The PDK used here is IHP SG13G2 with a modified .lib file: the timing, capacitance and power values were changed, while the .lef, .gds and wire RC files are unchanged. All results below are for the modified .lib, and differ from what the original PDK gives.

## config.mk

```make
export PLATFORM = ihp-sg13g2
export DESIGN_NAME = keypad_digit_entry
export DESIGN_NICKNAME = d
export VERILOG_FILES = /design/src/rtl/keypad_digit_entry_pkg.sv /design/src/rtl/keypad_digit_entry_key_sync_debounce.sv /design/src/rtl/keypad_digit_entry.sv
export SDC_FILE = /design/constraint.sdc
export NUM_CORES = 1
export LEC_CHECK = 0
export BUFFER_PORTS_ARGS = -buffer_cell sg13g2_buf_2
export CAP_MARGIN = 10
export CORE_MARGIN = 18
export CORE_UTILIZATION = 55
export DETAILED_ROUTE_END_ITERATION = 12
export LIB_FILES = /design/modified/sg13g2_stdcell_typ_1p20V_25C.lib
export PLACE_DENSITY = 0.8
export SLEW_MARGIN = 20
export SYNTH_ARGS = -nofsm -noshare
export SYNTH_HDL_FRONTEND = slang
export SYNTH_SLANG_ARGS = --single-unit
export TNS_END_PERCENT = 20
```

## constraint.sdc

```tcl
create_clock -name clk -period 1.6 [get_ports clk]
set_clock_uncertainty 0.1 [all_clocks]
set_input_delay 0.08 -clock clk [delete_from_list [all_inputs] [get_ports clk]]
set_output_delay 0.08 -clock clk [all_outputs]
set_load 0.01 [all_outputs]
```

## src/rtl/keypad_digit_entry_pkg.sv

```systemverilog
// Shared definitions for the keypad digit entry path: debounce FSM state
// encodings and BCD digit constants.
package keypad_digit_entry_pkg;

  localparam int BCD_W = 4;
  localparam logic [BCD_W-1:0] BCD_MAX = 4'd9;

  typedef enum logic [1:0] {
    ST_IDLE         = 2'd0,
    ST_PRESS_WAIT   = 2'd1,
    ST_HELD         = 2'd2,
    ST_RELEASE_WAIT = 2'd3
  } key_state_e;

  // True when the value is a legal decimal digit.
  function automatic logic is_bcd(input logic [BCD_W-1:0] v);
    return (v <= BCD_MAX);
  endfunction

endpackage

```

## src/rtl/keypad_digit_entry_key_sync_debounce.sv

```systemverilog
// Two-flop synchroniser plus press/release debounce FSM. Emits a registered
// one-cycle accept together with the debounced key code, once per press.
module key_sync_debounce
  import keypad_digit_entry_pkg::*;
#(
  parameter int DEBOUNCE_CYCLES = 16,
  parameter int CNT_W           = 5
) (
  input  logic             clk,
  input  logic             resetn,
  input  logic [BCD_W-1:0] d,
  input  logic             all_off,
  input  logic             loadn,
  output logic             accept,
  output logic [BCD_W-1:0] key,
  output logic [1:0]       state_dbg
);

  localparam logic [CNT_W-1:0] CNT_DONE = CNT_W'(DEBOUNCE_CYCLES);
  localparam logic [CNT_W-1:0] CNT_ONE  = CNT_W'(1);

  logic [BCD_W-1:0] d_s1, s_d;
  logic             off_s1, s_off;

  key_state_e       state_q, state_d;
  logic [CNT_W-1:0] cnt_q, cnt_d, cnt_inc;
  logic [BCD_W-1:0] key_q, key_d;
  logic             accept_q, accept_d;

  // Bring the asynchronous encoder outputs into the clk domain; idle is "no key".
  always_ff @(posedge clk or negedge resetn) begin
    if (!resetn) begin
      d_s1   <= '0;
      s_d    <= '0;
      off_s1 <= 1'b1;
      s_off  <= 1'b1;
    end else begin
      d_s1   <= d;
      s_d    <= d_s1;
      off_s1 <= all_off;
      s_off  <= off_s1;
    end
  end

  // FSM, debounce counter, captured key and registered accept pulse.
  always_ff @(posedge clk or negedge resetn) begin
    if (!resetn) begin
      state_q  <= ST_IDLE;
      cnt_q    <= '0;
      key_q    <= '0;
      accept_q <= 1'b0;
    end else begin
      state_q  <= state_d;
      cnt_q    <= cnt_d;
      key_q    <= key_d;
      accept_q <= accept_d;
    end
  end

  assign cnt_inc = cnt_q + CNT_ONE;

  // Next-state logic. Disabling entry parks the FSM in RELEASE_WAIT with an
  // empty count so a key already held must be fully released before it counts.
  always_comb begin
    state_d  = state_q;
    cnt_d    = cnt_q;
    key_d    = key_q;
    accept_d = 1'b0;
    if (loadn) begin
      state_d = ST_RELEASE_WAIT;
      cnt_d   = '0;
    end else begin
      case (state_q)
        ST_IDLE: begin
          if (!s_off) begin
            state_d = ST_PRESS_WAIT;
            key_d   = s_d;
            cnt_d   = CNT_ONE;
          end
        end
        ST_PRESS_WAIT: begin
          if (s_off) begin
            state_d = ST_IDLE;
          end else if (s_d != key_q) begin
            key_d = s_d;
            cnt_d = CNT_ONE;
          end else begin
            cnt_d = cnt_inc;
            if (cnt_inc == CNT_DONE) begin
              state_d  = ST_HELD;
              accept_d = 1'b1;
            end
          end
        end
        ST_HELD: begin
          // Key code changes while held are ignored: no roll-over entry.
          if (s_off) begin
            state_d = ST_RELEASE_WAIT;
            cnt_d   = CNT_ONE;
          end
        end
        ST_RELEASE_WAIT: begin
          if (!s_off) begin
            state_d = ST_HELD;
          end else begin
            cnt_d = cnt_inc;
            if (cnt_inc == CNT_DONE) begin
              state_d = ST_IDLE;
            end
          end
        end
        default: state_d = ST_IDLE;
      endcase
    end
  end

  assign accept    = accept_q;
  assign key       = key_q;
  assign state_dbg = state_q;

endmodule

```

## src/rtl/keypad_digit_entry.sv

```systemverilog
// Keypad digit entry: debounced key presses shift right-to-left into a
// four-digit BCD MM:SS cook-time register.
//
// Handshake: digit_valid is a one-cycle pulse with no ready; it is high in the
// first cycle the digit outputs show the newly shifted digit, and the consumer
// must take it in that cycle. key_state is a debug view of the debounce FSM.
module keypad_digit_entry
  import keypad_digit_entry_pkg::*;
#(
  parameter int DEBOUNCE_CYCLES = 16,
  parameter int CNT_W           = 5,
  parameter int MAX_DIGITS      = 4
) (
  input  logic       clk,
  input  logic       resetn,
  input  logic [3:0] D,
  input  logic       all_off,
  input  logic       loadn,
  input  logic       clearn,
  output logic [3:0] sec_ones,
  output logic [3:0] sec_tens,
  output logic [3:0] min_ones,
  output logic [3:0] min_tens,
  output logic       digit_valid,
  output logic       entry_full,
  output logic [1:0] key_state
);

  localparam int DIG_CNT_W = $clog2(MAX_DIGITS + 1);
  localparam logic [DIG_CNT_W-1:0] DIG_MAX = DIG_CNT_W'(MAX_DIGITS);

  logic             accept;
  logic [BCD_W-1:0] key;
  logic [DIG_CNT_W-1:0] count_q;
  logic             take;

  key_sync_debounce #(
    .DEBOUNCE_CYCLES (DEBOUNCE_CYCLES),
    .CNT_W           (CNT_W)
  ) u_debounce (
    .clk       (clk),
    .resetn    (resetn),
    .d         (D),
    .all_off   (all_off),
    .loadn     (loadn),
    .accept    (accept),
    .key       (key),
    .state_dbg (key_state)
  );

  assign entry_full = (count_q == DIG_MAX);
  // Full entries and out-of-range codes are dropped without a pulse.
  assign take = accept && !entry_full && is_bcd(key);

  // Digit shift register and count; clear takes priority over a new digit.
  always_ff @(posedge clk or negedge resetn) begin
    if (!resetn) begin
      sec_ones    <= '0;
      sec_tens    <= '0;
      min_ones    <= '0;
      min_tens    <= '0;
      count_q     <= '0;
      digit_valid <= 1'b0;
    end else if (!clearn) begin
      sec_ones    <= '0;
      sec_tens    <= '0;
      min_ones    <= '0;
      min_tens    <= '0;
      count_q     <= '0;
      digit_valid <= 1'b0;
    end else if (take) begin
      min_tens    <= min_ones;
      min_ones    <= sec_tens;
      sec_tens    <= sec_ones;
      sec_ones    <= key;
      count_q     <= count_q + DIG_CNT_W'(1);
      digit_valid <= 1'b1;
    end else begin
      digit_valid <= 1'b0;
    end
  end

endmodule

```

## ihp-sg13g2_excerpts/config.mk

```make
# Excerpt of ihp-sg13g2/config.mk
# A value set with ?= is a default, which the design's own settings replace.
export DONT_USE_CELLS += \
sg13g2_lgcp_1 \
sg13g2_sighold \
sg13g2_slgcp_1 \
sg13g2_dfrbp_2
export CORE_MARGIN ?= 17.5
export PLACE_DENSITY ?= 0.65
export MIN_ROUTING_LAYER    ?= Metal2
export MAX_ROUTING_LAYER    ?= Metal5
```

## ihp-sg13g2_excerpts/tech.lef

```lef
# Excerpt of ihp-sg13g2/lef/sg13g2_tech.lef
LAYER Metal2
  TYPE ROUTING ;
  DIRECTION VERTICAL ;
  PITCH 0.48 ;
  WIDTH 0.20 ;
END Metal2
LAYER Metal3
  TYPE ROUTING ;
  DIRECTION HORIZONTAL ;
  PITCH 0.42 ;
  WIDTH 0.20 ;
END Metal3
LAYER Metal4
  TYPE ROUTING ;
  DIRECTION VERTICAL ;
  PITCH 0.48 ;
  WIDTH 0.20 ;
END Metal4
LAYER Metal5
  TYPE ROUTING ;
  DIRECTION HORIZONTAL ;
  PITCH 0.42 ;
  WIDTH 0.20 ;
END Metal5
# Excerpt of ihp-sg13g2/lef/sg13g2_stdcell.lef
SITE CoreSite
  CLASS CORE ;
  SIZE 0.48 BY 3.78 ;
END CoreSite
```

## ihp-sg13g2_excerpts/setRC.tcl

```tcl
# Excerpt of ihp-sg13g2/setRC.tcl
# Resistance in kohm and capacitance in pF, per um of wire. Final timing uses extracted values instead.
set_layer_rc -layer Metal2 -resistance 2.53519E-03 -capacitance 1.69121E-04
set_layer_rc -layer Metal3 -resistance 1.54329E-03 -capacitance 1.82832E-04
set_layer_rc -layer Metal4 -resistance 6.31424E-04 -capacitance 1.66454E-04
set_layer_rc -layer Metal5 -resistance 6.84051E-04 -capacitance 8.57431E-05
set_wire_rc -signal -resistance 2.07259E-03 -capacitance 1.73072E-04
set_wire_rc -clock -resistance 2.48603E-03 -capacitance 1.44812E-04
```

## ihp-sg13g2_excerpts/modified/cells.lib

```liberty
/* modified .lib: these are not the original PDK's values */
/* An excerpt, not the whole library; the values are the modified ones that the flow read. It holds,
   for a selection of cell families, the type with the most total area after synthesis of the first
   run. It also covers part of the worst setup path after layout of the first run. Delay tables are
   given for some arcs of that path, cut to the rows and columns near its slews and loads. Where
   several tables fit an arc's edges, the slowest sets its delay; tables that set no delay on this
   path are left out. Further tables are examples, with their first few index points only. Other
   cells, attributes and tables are omitted. */
/* /design/modified/sg13g2_stdcell_typ_1p20V_25C.lib (modified) */
library (sg13g2_stdcell_typ_1p20V_25C) {
  delay_model : table_lookup;
  capacitive_load_unit (1,pf);
  leakage_power_unit : "1pW";
  time_unit : "1ns";
  voltage_unit : "1V";
  input_threshold_pct_fall : 50;
  input_threshold_pct_rise : 50;
  nom_voltage : 1.2;
  output_threshold_pct_fall : 50;
  output_threshold_pct_rise : 50;
  slew_lower_threshold_pct_fall : 20;
  slew_lower_threshold_pct_rise : 20;
  slew_upper_threshold_pct_fall : 80;
  slew_upper_threshold_pct_rise : 80;
  power_lut_template (POWER_7x7ds1) {
    variable_1 : input_transition_time;
    variable_2 : total_output_net_capacitance;
  }
  lu_table_template (TIMING_DELAY_7x7ds1) {
    variable_1 : input_net_transition;
    variable_2 : total_output_net_capacitance;
  }
  power_lut_template (passive_POWER_7x1ds1) {
    variable_1 : input_transition_time;
  }
  cell (sg13g2_a21oi_1) {
    area : 9.072;
    cell_leakage_power : 54.949;
    pin (Y) {
      direction : "output";
      function : "!((A1*A2)+B1)";
    }
    pin (A1) {
      direction : "input";
      capacitance : 0.00241114;
    }
    pin (A2) {
      direction : "input";
      capacitance : 0.00243959;
    }
    pin (B1) {
      direction : "input";
      capacitance : 0.00230263;
    }
  }
  cell (sg13g2_a221oi_1) {
    area : 14.5152;
    pin (Y) {
      direction : "output";
      function : "!((A1*A2)+(B1*B2)+C1)";
      timing () {
        related_pin : "B1";
        timing_sense : negative_unate;
        timing_type : combinational;
        when : "(A1 * !A2 * B2 * !C1)";
        cell_rise (TIMING_DELAY_7x7ds1) {
          index_1 ("0.0186, 0.0966, 0.174");
          index_2 ("0.001, 0.0234, 0.039");
          values ( \
            "0.0954356, 0.296232, 0.433787", \
            "0.122105, 0.32595, 0.464102", \
            "0.141586, 0.351917, 0.490416" \
          );
        }
      }
    }
    pin (A1) {
      direction : "input";
      capacitance : 0.00237324;
    }
    pin (A2) {
      direction : "input";
      capacitance : 0.00240198;
    }
    pin (B1) {
      direction : "input";
      capacitance : 0.00233962;
    }
    pin (B2) {
      direction : "input";
      capacitance : 0.00241647;
    }
    pin (C1) {
      direction : "input";
      capacitance : 0.00228472;
    }
  }
  cell (sg13g2_and2_1) {
    area : 9.072;
    cell_leakage_power : 88.0704;
    pin (X) {
      direction : "output";
      function : "(A*B)";
      timing () {
        related_pin : "A";
        timing_sense : positive_unate;
        timing_type : combinational;
        cell_rise (TIMING_DELAY_7x7ds1) {
          index_1 ("0.0186, 0.0966");
          index_2 ("0.001, 0.0234");
          values ( \
            "0.0769051, 0.156695", \
            "0.114245, 0.195164" \
          );
        }
      }
    }
    pin (A) {
      direction : "input";
      capacitance : 0.00239001;
    }
    pin (B) {
      direction : "input";
      capacitance : 0.00238395;
    }
  }
  cell (sg13g2_buf_1) {
    area : 7.2576;
    cell_leakage_power : 59.5712;
    pin (X) {
      direction : "output";
      function : "A";
    }
    pin (A) {
      direction : "input";
      capacitance : 0.00228602;
    }
  }
  cell (sg13g2_buf_2) {
    area : 9.072;
    pin (X) {
      direction : "output";
      function : "A";
      timing () {
        related_pin : "A";
        timing_sense : positive_unate;
        timing_type : combinational;
        cell_rise (TIMING_DELAY_7x7ds1) {
          index_1 ("0.0966, 0.174, 0.3294");
          index_2 ("0.001, 0.0468");
          values ( \
            "0.0963137, 0.169665", \
            "0.121265, 0.196142", \
            "0.157376, 0.236609" \
          );
        }
      }
    }
    pin (A) {
      direction : "input";
      capacitance : 0.00264545;
    }
  }
  cell (sg13g2_dfrbpq_1) {
    area : 48.9888;
    cell_leakage_power : 326.73;
    pin (Q) {
      direction : "output";
      function : "IQ";
      timing () {
        related_pin : "CLK";
        timing_sense : non_unate;
        timing_type : rising_edge;
        cell_fall (TIMING_DELAY_7x7ds1) {
          index_1 ("0.0186, 0.0966, 0.174");
          index_2 ("0.001, 0.0234");
          values ( \
            "0.202113, 0.273945", \
            "0.251381, 0.323377", \
            "0.284502, 0.35646" \
          );
        }
      }
    }
    pin (CLK) {
      direction : "input";
      capacitance : 0.00276968;
      internal_power () {
        rise_power (passive_POWER_7x1ds1) {
          index_1 ("0.0186, 0.0966, 0.174");
          values ( \
            "0.00629668, 0.00607648, 0.00609153" \
          );
        }
      }
    }
    pin (D) {
      direction : "input";
      capacitance : 0.00141962;
    }
    pin (RESET_B) {
      direction : "input";
      capacitance : 0.00508666;
    }
    ff (IQ,IQN) {
      clear : "RESET_B'";
      clocked_on : "CLK";
      next_state : "D";
    }
  }
  cell (sg13g2_inv_1) {
    area : 5.4432;
    cell_leakage_power : 35.9118;
    pin (Y) {
      direction : "output";
      function : "!(A)";
      timing () {
        related_pin : "A";
        timing_sense : negative_unate;
        timing_type : combinational;
        cell_rise (TIMING_DELAY_7x7ds1) {
          index_1 ("0.0186, 0.0966, 0.174");
          index_2 ("0.001, 0.0234");
          values ( \
            "0.0236494, 0.0976314", \
            "0.0458084, 0.146486", \
            "0.0568782, 0.185185" \
          );
        }
      }
    }
    pin (A) {
      direction : "input";
      capacitance : 0.0026954;
    }
  }
  cell (sg13g2_mux2_1) {
    area : 18.144;
    cell_leakage_power : 93.6088;
    pin (X) {
      direction : "output";
      function : "(!S*A0)+(S*A1)";
      timing () {
        related_pin : "A0";
        timing_sense : positive_unate;
        timing_type : combinational;
        cell_rise (TIMING_DELAY_7x7ds1) {
          index_1 ("0.0186, 0.0966");
          index_2 ("0.001, 0.0234, 0.039");
          values ( \
            "0.119754, 0.2268, 0.294086", \
            "0.173586, 0.281136, 0.348568" \
          );
        }
      }
    }
    pin (A0) {
      direction : "input";
      capacitance : 0.00214102;
    }
    pin (A1) {
      direction : "input";
      capacitance : 0.00222115;
    }
    pin (S) {
      direction : "input";
      capacitance : 0.00388874;
    }
  }
  cell (sg13g2_nand2b_2) {
    area : 14.5152;
    pin (Y) {
      direction : "output";
      function : "!(!A_N*B)";
      timing () {
        related_pin : "A_N";
        timing_sense : positive_unate;
        timing_type : combinational;
        cell_rise (TIMING_DELAY_7x7ds1) {
          index_1 ("0.174, 0.3294, 0.6408");
          index_2 ("0.001, 0.0468");
          values ( \
            "0.176803, 0.269322", \
            "0.227817, 0.323915", \
            "0.300585, 0.404832" \
          );
        }
      }
    }
    pin (A_N) {
      direction : "input";
      capacitance : 0.0020677;
    }
    pin (B) {
      direction : "input";
      capacitance : 0.00527872;
    }
  }
  cell (sg13g2_nand3_1) {
    area : 9.072;
    cell_leakage_power : 36.6176;
    pin (Y) {
      direction : "output";
      function : "!(A*B*C)";
      internal_power () {
        related_pin : "C";
        rise_power (POWER_7x7ds1) {
          index_1 ("0.0186, 0.0966, 0.174");
          index_2 ("0.001, 0.0234");
          values ( \
            "0.0021421, 0.00215296", \
            "0.00194873, 0.00205578", \
            "0.00200327, 0.0020044" \
          );
        }
      }
    }
    pin (A) {
      direction : "input";
      capacitance : 0.00270698;
    }
    pin (B) {
      direction : "input";
      capacitance : 0.00282892;
    }
    pin (C) {
      direction : "input";
      capacitance : 0.00280042;
    }
  }
  cell (sg13g2_nor2b_1) {
    area : 9.072;
    cell_leakage_power : 53.4058;
    pin (Y) {
      direction : "output";
      function : "!(A+!B_N)";
      timing () {
        related_pin : "A";
        timing_sense : negative_unate;
        timing_type : combinational;
        cell_rise (TIMING_DELAY_7x7ds1) {
          index_1 ("0.0186, 0.0966, 0.174");
          index_2 ("0.001, 0.0234");
          values ( \
            "0.0540427, 0.257175", \
            "0.0891288, 0.311141", \
            "0.108043, 0.362307" \
          );
        }
      }
    }
    pin (A) {
      direction : "input";
      capacitance : 0.00222184;
    }
    pin (B_N) {
      direction : "input";
      capacitance : 0.00172211;
    }
  }
  cell (sg13g2_o21ai_1) {
    area : 9.072;
    cell_leakage_power : 78.5168;
    pin (Y) {
      direction : "output";
      function : "!((A1+A2)*B1)";
      timing () {
        related_pin : "A2";
        timing_sense : negative_unate;
        timing_type : combinational;
        cell_fall (TIMING_DELAY_7x7ds1) {
          index_1 ("0.0186, 0.0966");
          index_2 ("0.001, 0.0234");
          values ( \
            "0.038536, 0.131", \
            "0.0613143, 0.165366" \
          );
        }
      }
      internal_power () {
        related_pin : "B1";
        rise_power (POWER_7x7ds1) {
          index_1 ("0.0186, 0.0966, 0.174");
          index_2 ("0.001, 0.0234");
          values ( \
            "0.000966638, 0.00125977", \
            "0.000879099, 0.00112505", \
            "0.000963732, 0.00104248" \
          );
        }
      }
    }
    pin (A1) {
      direction : "input";
      capacitance : 0.00256238;
    }
    pin (A2) {
      direction : "input";
      capacitance : 0.00253886;
    }
    pin (B1) {
      direction : "input";
      capacitance : 0.00243932;
    }
  }
  cell (sg13g2_or2_1) {
    area : 9.072;
    cell_leakage_power : 64.3412;
    pin (X) {
      direction : "output";
      function : "(A+B)";
    }
    pin (A) {
      direction : "input";
      capacitance : 0.00219719;
    }
    pin (B) {
      direction : "input";
      capacitance : 0.00204444;
    }
  }
  cell (sg13g2_or2_2) {
    area : 10.8864;
    pin (X) {
      direction : "output";
      function : "(A+B)";
      timing () {
        related_pin : "A";
        timing_sense : positive_unate;
        timing_type : combinational;
        cell_fall (TIMING_DELAY_7x7ds1) {
          index_1 ("0.0186, 0.0966");
          index_2 ("0.001, 0.0468");
          values ( \
            "0.138654, 0.228871", \
            "0.173909, 0.264725" \
          );
        }
      }
    }
    pin (A) {
      direction : "input";
      capacitance : 0.00218592;
    }
    pin (B) {
      direction : "input";
      capacitance : 0.00203243;
    }
  }
  cell (sg13g2_xor2_1) {
    area : 14.5152;
    cell_leakage_power : 81.3195;
    pin (X) {
      direction : "output";
      function : "(A^B)";
      timing () {
        related_pin : "A";
        timing_sense : non_unate;
        timing_type : combinational;
        cell_rise (TIMING_DELAY_7x7ds1) {
          index_1 ("0.0186, 0.0966");
          index_2 ("0.001, 0.0234, 0.039");
          values ( \
            "0.0992473, 0.322227, 0.474946", \
            "0.147604, 0.378166, 0.531382" \
          );
        }
      }
    }
    pin (A) {
      direction : "input";
      capacitance : 0.00511329;
    }
    pin (B) {
      direction : "input";
      capacitance : 0.00457069;
    }
  }
}
```

Results with the modified .lib:
# Use of the excerpt's cells after synthesis of the first run
[synth_cells_by_type] cell_type="dfrbpq_1" count=42 area_um2=2057.5
[synth_cells_by_type] cell_type="o21ai_1" count=22 area_um2=199.6
[synth_cells_by_type] cell_type="nand3_1" count=18 area_um2=163.3
[synth_cells_by_type] cell_type="inv_1" count=20 area_um2=108.9
[synth_cells_by_type] cell_type="and2_1" count=10 area_um2=90.7
[synth_cells_by_type] cell_type="xor2_1" count=6 area_um2=87.1
[synth_cells_by_type] cell_type="mux2_1" count=4 area_um2=72.6
[synth_cells_by_type] cell_type="a21oi_1" count=5 area_um2=45.4
[synth_cells_by_type] cell_type="nor2b_1" count=5 area_um2=45.4
[synth_cells_by_type] cell_type="a221oi_1" count=2 area_um2=29.0
[synth_cells_by_type] cell_type="buf_1" count=3 area_um2=21.8
[synth_cells_by_type] cell_type="buf_2" count=2 area_um2=18.1
[synth_cells_by_type] cell_type="or2_1" count=2 area_um2=18.1
[synth_cells_by_type] cell_type="or2_2" count=1 area_um2=10.9
[synth_cells_by_type] cell_type="types not in the excerpt (13)" count=26 area_um2=286.6
[synth_cells_by_type] cell_type="total" count=168 area_um2=3255.0

# Slew, load and delay along the final worst setup path of the first run
# With extracted wires. A load is pins plus wire; the timer also models wire resistance, so a delay can differ from the table's value at that load.
[layout_launch] path_type="flip-flop to flip-flop" launch_clock_arrival_ns=0.2323
[layout_path_arcs] cell_type="dfrbpq_1" pins="CLK->Q" edge_in_out="rise->fall" wire_delay_in_ns=0.0000 input_transition_ns=0.0468 fanout=5 output_load_pF=0.0213 cell_delay_ns=0.2850 t_out_ns=0.5173
[layout_path_arcs] cell_type="or2_2" pins="A->X" edge_in_out="fall->fall" wire_delay_in_ns=0.0001 input_transition_ns=0.0956 fanout=1 output_load_pF=0.0036 cell_delay_ns=0.1786 t_out_ns=0.6960
[layout_path_arcs] cell_type="a221oi_1" pins="B1->Y" edge_in_out="fall->rise" wire_delay_in_ns=0.0000 input_transition_ns=0.0398 fanout=5 output_load_pF=0.0217 cell_delay_ns=0.2886 t_out_ns=0.9846
[layout_path_arcs] cell_type="nand2b_2" pins="A_N->Y" edge_in_out="rise->rise" wire_delay_in_ns=0.0002 input_transition_ns=0.3250 fanout=8 output_load_pF=0.0336 cell_delay_ns=0.2947 t_out_ns=1.2795
[layout_path_arcs] cell_type="buf_2" pins="A->X" edge_in_out="rise->rise" wire_delay_in_ns=0.0002 input_transition_ns=0.1166 fanout=6 output_load_pF=0.0243 cell_delay_ns=0.1401 t_out_ns=1.4197
[layout_path_arcs] cell_type="o21ai_1" pins="A2->Y" edge_in_out="rise->fall" wire_delay_in_ns=0.0003 input_transition_ns=0.0631 fanout=1 output_load_pF=0.0034 cell_delay_ns=0.0620 t_out_ns=1.4821
[layout_capture] arrival_ns=1.4821 required_ns=1.5792 slack_ns=0.0971

Results with the modified .lib:
==> results_dict.tcl, run 1 <==
set metrics [dict create \
    critical_path.startpoint "u_debounce.key[2]" \
    fmax_ghz 0.6654 \
    ys.warnings.count 1 \
    detail_route_antenna_nets 0 \
    netSwitchingFraction 0.2203 \
    dieWidth_um 112.9 \
    share_of_cells_above_drive_strength_1 0.2069 \
    r2r_path_start "u_debounce.key[2]" \
    internal_power_w 0.0009651 \
    vias_in_the_first_global_route 1424 \
    clkSinkCount 42 \
    grt_overflow_total 0 \
    finalWeightedCongestion 0.4758 \
    final_routed_wirelength_um 5593 \
    critical_path_rt_ns 1.58 \
    power.static_leakage_nw 88.32 \
    clock_tree.htree_level_count 3 \
    initial_standard_cell_utilization_of_the_core 0.5642 \
    avgSynthCellArea_sq_um 19.38 \
    grt_antenna_before_repair 0 \
    post-route-min-period_ns 1.503 \
    ios 29 \
    dp_hpwl_um 4242 \
    post-route-period-util 0.9393 \
    metal4_wirelength_um 228 \
    metal3WireLength_um 2233 \
    worst_slew_pin_slew_ns 0.3250 \
    peakVddDrop_uv 2348 \
    mappedNetlistArea_sq_mm 0.003255 \
    final_nets 237 \
    hold-worst-slack_ns 0.06062 \
    wl_per_cell_um 24.11 \
    insertion_delay_ns 0.23 \
    arrival_ns 1.48 \
    criticalPathCategory "flip-flop to flip-flop" \
    critical_path.max_fanout 8 \
    hold_class "primary input to flip-flop" \
    tns_ns 0 \
    finalSetupViolations 0 \
    report.final.slew_viol_count 0 \
    slew_hr 0.8704 \
    drv_fanout 0 \
    floorplan.die_area_sq_mm 0.01275 \
    yosysUniqueCellTypes 27 \
    tapCellCount 0 \
    detailroute.via_count 1399 \
    mostFrequentLayoutCells "42 x sg13g2_dfrbpq_1, 32 x sg13g2_buf_2, 26 x sg13g2_inv_1" \
    clkTransAtPathRegs_ns 0.05 \
    total_power_density_per_cell_area_mw_per_mm2 317.1 \
    grt_start_max_net_pins 9 \
    core.rowCount 20 \
    global_route_wire_length_before_repair_um 9216 \
    power_frac_clock 0.291 \
    max-clock-path-buffers 2 \
    vias_per_cell 6.030 \
    core_region_area_sq_mm 0.005770 \
    power_switching_w 0.0002728 \
    status "finished clean" \
    dieHeight_um 112.9 \
    area_delta_synth_final_pct 19.96 \
    groute.usage.overall 0.06756 \
    cap_violations 0 \
    drcViolationCount 0 \
    synth.ff_latch_count 42 \
    detail_route.wirelength.metal2_um 3120 \
    tritoncts "built" \
    numCtsBuffers 9 \
    share_comb_of_total_power 0.049 \
    min_delay_startpoint "loadn" \
    synth_nets 177 \
    power_frac_seq 0.660 \
    drt_iter0_drc 126 \
    detailedRoute.firstPassIterationCount 4 \
    antenna_cells 0 \
    port_buffers 28 \
    cp-start-kind "flip-flop" \
    postSynthCellCount 168 \
    leading_cell_type_in_the_layout_fill_and_taps_excluded "sg13g2_dfrbpq_1" \
    seq_area_frac_synth 0.6321 \
    clk_root_buffer_cell "sg13g2_buf_4" \
    endpoint_kind "flip-flop" \
    hold_viol 0 \
]
[routing by layer]
layer   track usage  up-vias  part of all wire
Metal5            0        -            0.0021
Metal4     0.001526        3             0.041
Metal3      0.09324       39              0.40
Metal2       0.1876      625              0.56
Metal1            -      732                 -
[state kept, by name, summed over array words and instances (netlist names)]
| name | flops |
|---|---|
| u_debounce.s_d | 4 |
| u_debounce.accept | 1 |
| u_debounce.d_s1 | 4 |
| sec_tens | 4 |
| u_debounce.key | 4 |
| u_debounce.s_off | 1 |
| min_ones | 4 |
| u_debounce.cnt_q | 5 |
| digit_valid | 1 |
| count_q | 3 |
| u_debounce.state_dbg | 2 |
| u_debounce.off_s1 | 1 |
| min_tens | 4 |
| sec_ones | 4 |
[what timing repair did]
action,4_1_cts,5_1_grt
hold buffers,6,1
endpoints found under the hold margin,8,2
setup endpoints to repair,0,17
setup buffers,0,1
resized for setup,0,5
[per-stage QoR]
stage	std cells	area, sq um	utilization	setup WS [ns]	total power (W)
after CTS	230	3863	0.6695	0.004098	0.001250
after global routing	232	3905	0.6767	-0.01512	0.001306
final	232	3905	0.6767	0.09711	0.001238
after floorplan	168	3255	-	0.2435	0.0008465
after global placement	209	3602	0.6242	0.1241	0.0008747
after detailed placement	209	3602	0.6242	-0.01049	0.0008787
[logic make-up (layout without fill, tap and decap cells)]
family / count (synthesis) / count (layout) / synth area share
muxes: 5 / 5 / 0.02843
and+or+nand+nor: 56 / 56 / 0.1622
xor gates and xnor gates: 9 / 9 / 0.04013
AOI/OAI and AO/OA: 31 / 31 / 0.09141
buffers and inverters: 25 / 89 / 0.04571
DFF: 42 / 42 / 0.6321
[power groups by stage]
stage                     clock, W  combinational, W  sequential [W]
after global routing      0.000420         0.0000681        0.000818
final                     0.000360         0.0000601        0.000817
after CTS                 0.000375         0.0000576        0.000817
after floorplan                  0         0.0000203        0.000826
after detailed placement         0         0.0000517        0.000827
after global placement           0         0.0000477        0.000827
[area by class of cell]
class / count / area [sq um]
clock buffer: 9 / 130.6
clock inverter: 6 / 32.66
fill: 257 / 1865
inverter: 20 / 108.9
multi-input combinational: 101 / 1061
sequential: 42 / 2058
timing repair buffer: 54 / 513.5
[Yosys cell counts]
master | number | area (sq um)
sg13g2_or2_2 | 1 | 10.89
sg13g2_nand4_1 | 3 | 32.66
sg13g2_nand3b_1 | 1 | 12.70
sg13g2_dfrbpq_1 | 42 | 2058
sg13g2_nor2b_1 | 5 | 45.36
sg13g2_nand2b_1 | 2 | 18.14
sg13g2_nor3_1 | 2 | 18.14
sg13g2_mux2_1 | 4 | 72.58
sg13g2_xor2_1 | 6 | 87.09
sg13g2_mux2_2 | 1 | 19.96
sg13g2_xnor2_1 | 3 | 43.55
sg13g2_a22oi_1 | 1 | 10.85
sg13g2_o21ai_1 | 22 | 199.6
sg13g2_nor3_2 | 1 | 16.33
sg13g2_or2_1 | 2 | 18.14
sg13g2_buf_1 | 3 | 21.77
sg13g2_and4_1 | 1 | 14.52
sg13g2_nor2_1 | 4 | 29.03
sg13g2_a21o_1 | 1 | 12.70
sg13g2_buf_2 | 2 | 18.14
sg13g2_nand2_1 | 5 | 36.29
sg13g2_inv_1 | 20 | 108.9
sg13g2_nor4_2 | 1 | 21.77
sg13g2_and2_1 | 10 | 90.72
sg13g2_a21oi_1 | 5 | 45.36
sg13g2_nand3_1 | 18 | 163.3
sg13g2_a221oi_1 | 2 | 29.03
[worst max-delay path, cell delays in order (launching register included)]
cell             delay [ns]
sg13g2_dfrbpq_1        0.28
sg13g2_or2_2           0.18
sg13g2_a221oi_1        0.29
sg13g2_nand2b_2        0.29
sg13g2_buf_2           0.14
sg13g2_o21ai_1         0.06
[worst paths after layout]
path                                       end  slack [ns]  cells after the start
min in group asynchronous   u_debounce.d_s1[2]        0.38                      2
max in group asynchronous          min_tens[2]        0.56                      4
hold reg to reg              u_debounce.s_d[2]        0.16                      0
hold / removal             u_debounce.cnt_q[0]        0.06                      3
setup / recovery                   sec_ones[0]         0.1                      5
setup reg to reg                   sec_ones[0]         0.1                      5
No activity file was read; power rests on OpenSTA's default activity.
==> run 2: changes to the inputs <==
BUFFER_PORTS_ARGS = -buffer_cell sg13g2_buf_1   (was -buffer_cell sg13g2_buf_2)
Results with the modified .lib:
==> results_dict.tcl, run 2 (synthesis results as in run 1) <==
set metrics [dict create \
    largest_register "u_debounce.cnt_q" \
    finalSetupViolations 0 \
    core_region_area_sq_mm 0.005770 \
    core.rowCount 20 \
    finalWeightedCongestion 0.4741 \
    drv_fanout 0 \
    cpPeakStageDelay_ns 0.25 \
    layout.core_utilization 0.6660 \
    global_route.usage.metal4 0.002288 \
    floorplan.die_area_sq_mm 0.01275 \
    clkTransAtPathRegs_ns 0.04 \
    cp-start-kind "flip-flop" \
    total_power_density_per_cell_area_mw_per_mm2 321.4 \
    criticalPathCategory "flip-flop to flip-flop" \
    grt-busiest-layer "Metal2" \
    fmax_ghz 0.6746 \
    fill_cells 290 \
    tritoncts "built" \
    grt_use_metal3 0.08662 \
    numCtsBuffers 9 \
    grt_antenna_before_repair 0 \
    hold-worst-slack_ns 0.02520 \
    clk_root_buffer_cell "sg13g2_buf_4" \
    endpoint_kind "flip-flop" \
    vias_per_cell 5.842 \
    global_route_wire_length_before_repair_um 8496 \
    grt_overflow_total 0 \
    drt_iter0_drc 75 \
    clock_tree.htree_level_count 3 \
    grt_util_metal2 0.1693 \
    critical-path-top-cell-by-count "sg13g2_buf_2" \
    report.final.slew_viol_count 0 \
    hold_class "primary input to flip-flop" \
    worst_slew_pin_slew_ns 0.2689 \
    mostFrequentLayoutCells "46 x sg13g2_buf_1, 42 x sg13g2_dfrbpq_1, 26 x sg13g2_inv_1" \
    arrival_ns 1.44 \
    power.static_leakage_nw 84.85 \
    ios 29 \
    dieHeight_um 112.9 \
    detailroute.via_count 1367 \
    detail_route_antenna_nets 0 \
    tns_ns 0 \
    status "finished clean" \
    critical_path_rt_ns 1.56 \
    groute.usage.overall 0.06187 \
    vias_in_the_first_global_route 1374 \
    insertion_delay_ns 0.24 \
    dieWidth_um 112.9 \
    post-route-period-util 0.9265 \
    grt_start_max_net_pins 9 \
    final_routed_wirelength_um 5222 \
    post-route-min-period_ns 1.482 \
    clkSinkCount 42 \
    initial_standard_cell_utilization_of_the_core 0.5642 \
    drcViolationCount 0 \
    peakVddDrop_uv 2689 \
    detailedRoute.firstPassIterationCount 4 \
    tapCellCount 0 \
    power.total_w 0.001235 \
    area_delta_synth_final_pct 18.06 \
    dp_hpwl_um 4010 \
    final_design_area_excluding_fillers_sq_mm 0.003843 \
    max-clock-path-buffers 2 \
    critical_path.max_fanout 7 \
    leading_cell_type_in_the_layout_fill_and_taps_excluded "sg13g2_buf_1" \
    timing.critical_path.slowest_stage_cell "sg13g2_dfrbpq_1" \
    share_of_cells_above_drive_strength_1 0.08120 \
    grt_setup_unrepaired "false" \
    largest_reg_flops 5 \
    cp_cell_sequence "buf_2 > or2_2 > a221oi_1 > buf_2 > buf_2 > nand3_1 > o21ai_1" \
    antenna_cells 0 \
    final_nets 239 \
    wl_per_cell_um 22.32 \
    placed_cell_area_sq_mm 0.003565 \
    cap_violations 0 \
    hold_viol 0 \
    port_buffers 28 \
    slew_hr 0.8927 \
]
-- run 2: where the power goes --
part	switching (W)	internal [W]
registers	0.00000815	0.000810
clock network	0.000229	0.000134
logic	0.0000364	0.0000171
-- run 2: worst paths after layout --
check,start,end,slack [ns],cells past startpoint
max,u_debounce.key[2],min_ones[2],0.12,7
min,clearn,digit_valid,0.03,2
max reg2reg,u_debounce.key[2],min_ones[2],0.12,7
min reg2reg,u_debounce.d_s1[0],u_debounce.s_d[0],0.16,0
max in group asynchronous,resetn,u_debounce.key[2],0.93,3
min in group asynchronous,resetn,u_debounce.d_s1[1],0.05,1
-- run 2: critical path: cells and delay by family, from the launching register on --
family	cells	cell delay, ns
AO/OA/AOI/OAI	2	0.31
flip-flops	1	0.25
AND/OR/NAND/NOR	2	0.28
buffers and inverters	3	0.37
-- run 2: stage by stage --
stage          std cells  worst slack, ns
3_3_place_gp         211           0.1647
4_1_cts              231          0.02950
6_report             234           0.1176
3_5_place_dp         211          0.04453
2_1_floorplan        168           0.2435
5_1_grt              234       0.00005174
-- run 2: layer usage --
metal | vias up | part of all wire | routed length [um]
Metal1 | 729 | - | -
Metal2 | 607 | 0.56 | 2936
Metal3 | 31 | 0.41 | 2134
Metal4 | 0 | 0.029 | 150
Metal5 | - | 0 | 0
-- run 2: what timing repair did --
action,CTS,global route
setup endpoints to repair,0,8
endpoints found under the hold margin,5,0
gates resized for setup,0,5
hold buffers,5,0
setup buffers,0,3
-- run 2: cell type report --
class                           count  area, sq um  area share
Clock buffer                        9        130.6     0.03399
Timing Repair Buffer               56        460.9      0.1199
Inverter                           20        108.9     0.02833
Sequential cell                    42         2058      0.5354
Multi-Input combinational cell    101         1052      0.2738
Clock inverter                      6        32.66    0.008499
==> run 3: changes to the inputs <==
PLACE_DENSITY = not set   (was 0.8)
PLACE_DENSITY_LB_ADDON = 0.3   (was not set)
clock period = 1.4 ns   (was 1.6 ns; I/O delays follow)
Results with the modified .lib:
==> results_dict.tcl, run 3 (synthesis results as in run 1) <==
set metrics [dict create \
    final_nets 244 \
    cap_violations 0 \
    criticalPathCategory "flip-flop to flip-flop" \
    drv_fanout 0 \
    layout.core_utilization 0.6811 \
    min_delay_startpoint "clearn" \
    leading_cell_type_in_the_layout_fill_and_taps_excluded "sg13g2_buf_1" \
    final_routed_wirelength_um 5090 \
    largest_reg_flops 5 \
    detailedRoute.firstPassIterationCount 4 \
    r2r_path_start "u_debounce.state_dbg[1]" \
    critical_path.max_fanout 5 \
    power.static_leakage_nw 83.81 \
    detailroute.via_count 1356 \
    largest_register "u_debounce.cnt_q" \
    critical_path.startpoint "u_debounce.state_dbg[1]" \
    insertion_delay_ns 0.23 \
    critical_path_rt_ns 1.35 \
    post-route-worst-setup-slack_ns 0.01079 \
    initial_standard_cell_utilization_of_the_core 0.5642 \
    post-route-min-period_ns 1.389 \
    clkSinkCount 42 \
    arrival_ns 1.34 \
    clkTransAtPathRegs_ns 0.05 \
    status "finished clean" \
    placed_cell_count 216 \
    finalSetupViolations 0 \
    finish.cell_count_without_fillers 239 \
    mostFrequentLayoutCells "48 x sg13g2_buf_1, 40 x sg13g2_dfrbpq_1, 26 x sg13g2_inv_1" \
    hold_viol 0 \
    dieHeight_um 112.9 \
    clk_root_buffer_cell "sg13g2_buf_4" \
    drcViolationCount 0 \
    tritoncts "built" \
    grt_setup_unrepaired "true" \
    hold_class "primary input to flip-flop" \
    grt_antenna_before_repair 0 \
    placed_cell_area_sq_mm 0.003625 \
    fill_cells 279 \
    worst_slew_pin_slew_ns 0.2988 \
    core.rowCount 20 \
    grt_start_max_net_pins 9 \
    antenna_cells 0 \
    finalWeightedCongestion 0.4680 \
    core_region_area_sq_mm 0.005770 \
    ios 29 \
    cp-start-kind "flip-flop" \
    tns_ns 0 \
    preCtsSetupSlack_ns -0.02793 \
    port_buffers 28 \
    grt_overflow_total 0 \
    fmax_ghz 0.7198 \
    groute.usage.overall 0.05693 \
    detail_route_antenna_nets 0 \
    report.final.slew_viol_count 0 \
    clock_tree.htree_level_count 3 \
    post-route-period-util 0.9923 \
    slew_hr 0.8808 \
    numCtsBuffers 9 \
    floorplan.die_area_sq_mm 0.01275 \
    endpoint_kind "flip-flop" \
    global_route_wire_length_before_repair_um 8028 \
    total_power_density_per_cell_area_mw_per_mm2 360.1 \
    wl_per_cell_um 21.30 \
    share_of_cells_above_drive_strength_1 0.1213 \
    dieWidth_um 112.9 \
    peakVddDrop_uv 1937 \
    area_delta_synth_final_pct 20.74 \
    vias_in_the_first_global_route 1383 \
    tapCellCount 0 \
    max-clock-path-buffers 2 \
    drt_iter0_drc 80 \
    final_design_area_excluding_fillers_sq_mm 0.003930 \
    vias_per_cell 5.674 \
    dp_hpwl_um 3830 \
]
-- run 3: repair_timing --
item / in CTS / in global routing
setup buffers: 0 / 3
hold buffers: 5 / 0
endpoints found under the hold margin: 5 / 0
endpoints found under the setup margin: 2 / 22
pin swaps: 1 / 7
gates resized for setup: 3 / 7
-- run 3: area by class of cell --
type	instances	area (sq um)	share of cell area
clock buffers	9	130.6	0.03324
multi-input cells	101	1080	0.2747
flip-flops and latches	42	2061	0.5245
repair buffers	61	517.1	0.1316
inverters	20	108.9	0.02770
clock inverters	6	32.66	0.008310
-- run 3: worst paths after layout --
kind	endpoint	slack [ns]	cells after the start
min reg2reg	u_debounce.s_d[3]	0.16	0
min	min_tens[0]	0.02	3
max in group asynchronous	min_tens[1]	0.74	3
max reg2reg	u_debounce.cnt_q[2]	0.01	5
max	u_debounce.cnt_q[2]	0.01	5
min in group asynchronous	u_debounce.d_s1[2]	0.12	1
-- run 3: layer usage --
metal / global-route usage / wire length (um)
Metal3: 0.09353 / 2302
Metal4: 0 / 97
Metal2: 0.1396 / 2690
Metal5: 0 / 0
-- run 3: through the flow --
stage	hold slack (ns)	power, W
2_1_floorplan	0.01222	0.0009675
4_1_cts	0.001484	0.001428
5_1_grt	0.01279	0.001492
6_report	0.01664	0.001415
3_5_place_dp	0.06924	0.001004
3_3_place_gp	0.06941	0.001000
-- run 3: worst max-delay path, stage by stage (launching register included) --
cell and delay, ns:
sg13g2_dfrbpq_1 0.31, sg13g2_xor2_1 0.27, sg13g2_buf_1 0.12, sg13g2_o21ai_1 0.07, sg13g2_mux2_1 0.22, sg13g2_o21ai_1 0.12
-- run 3: power breakdown --
part	switching (W)	total, W	internal [W]
combinational	0.0000461	0.0000682	0.0000221
sequential	0.00000697	0.000933	0.000926
clock	0.000260	0.000414	0.000153
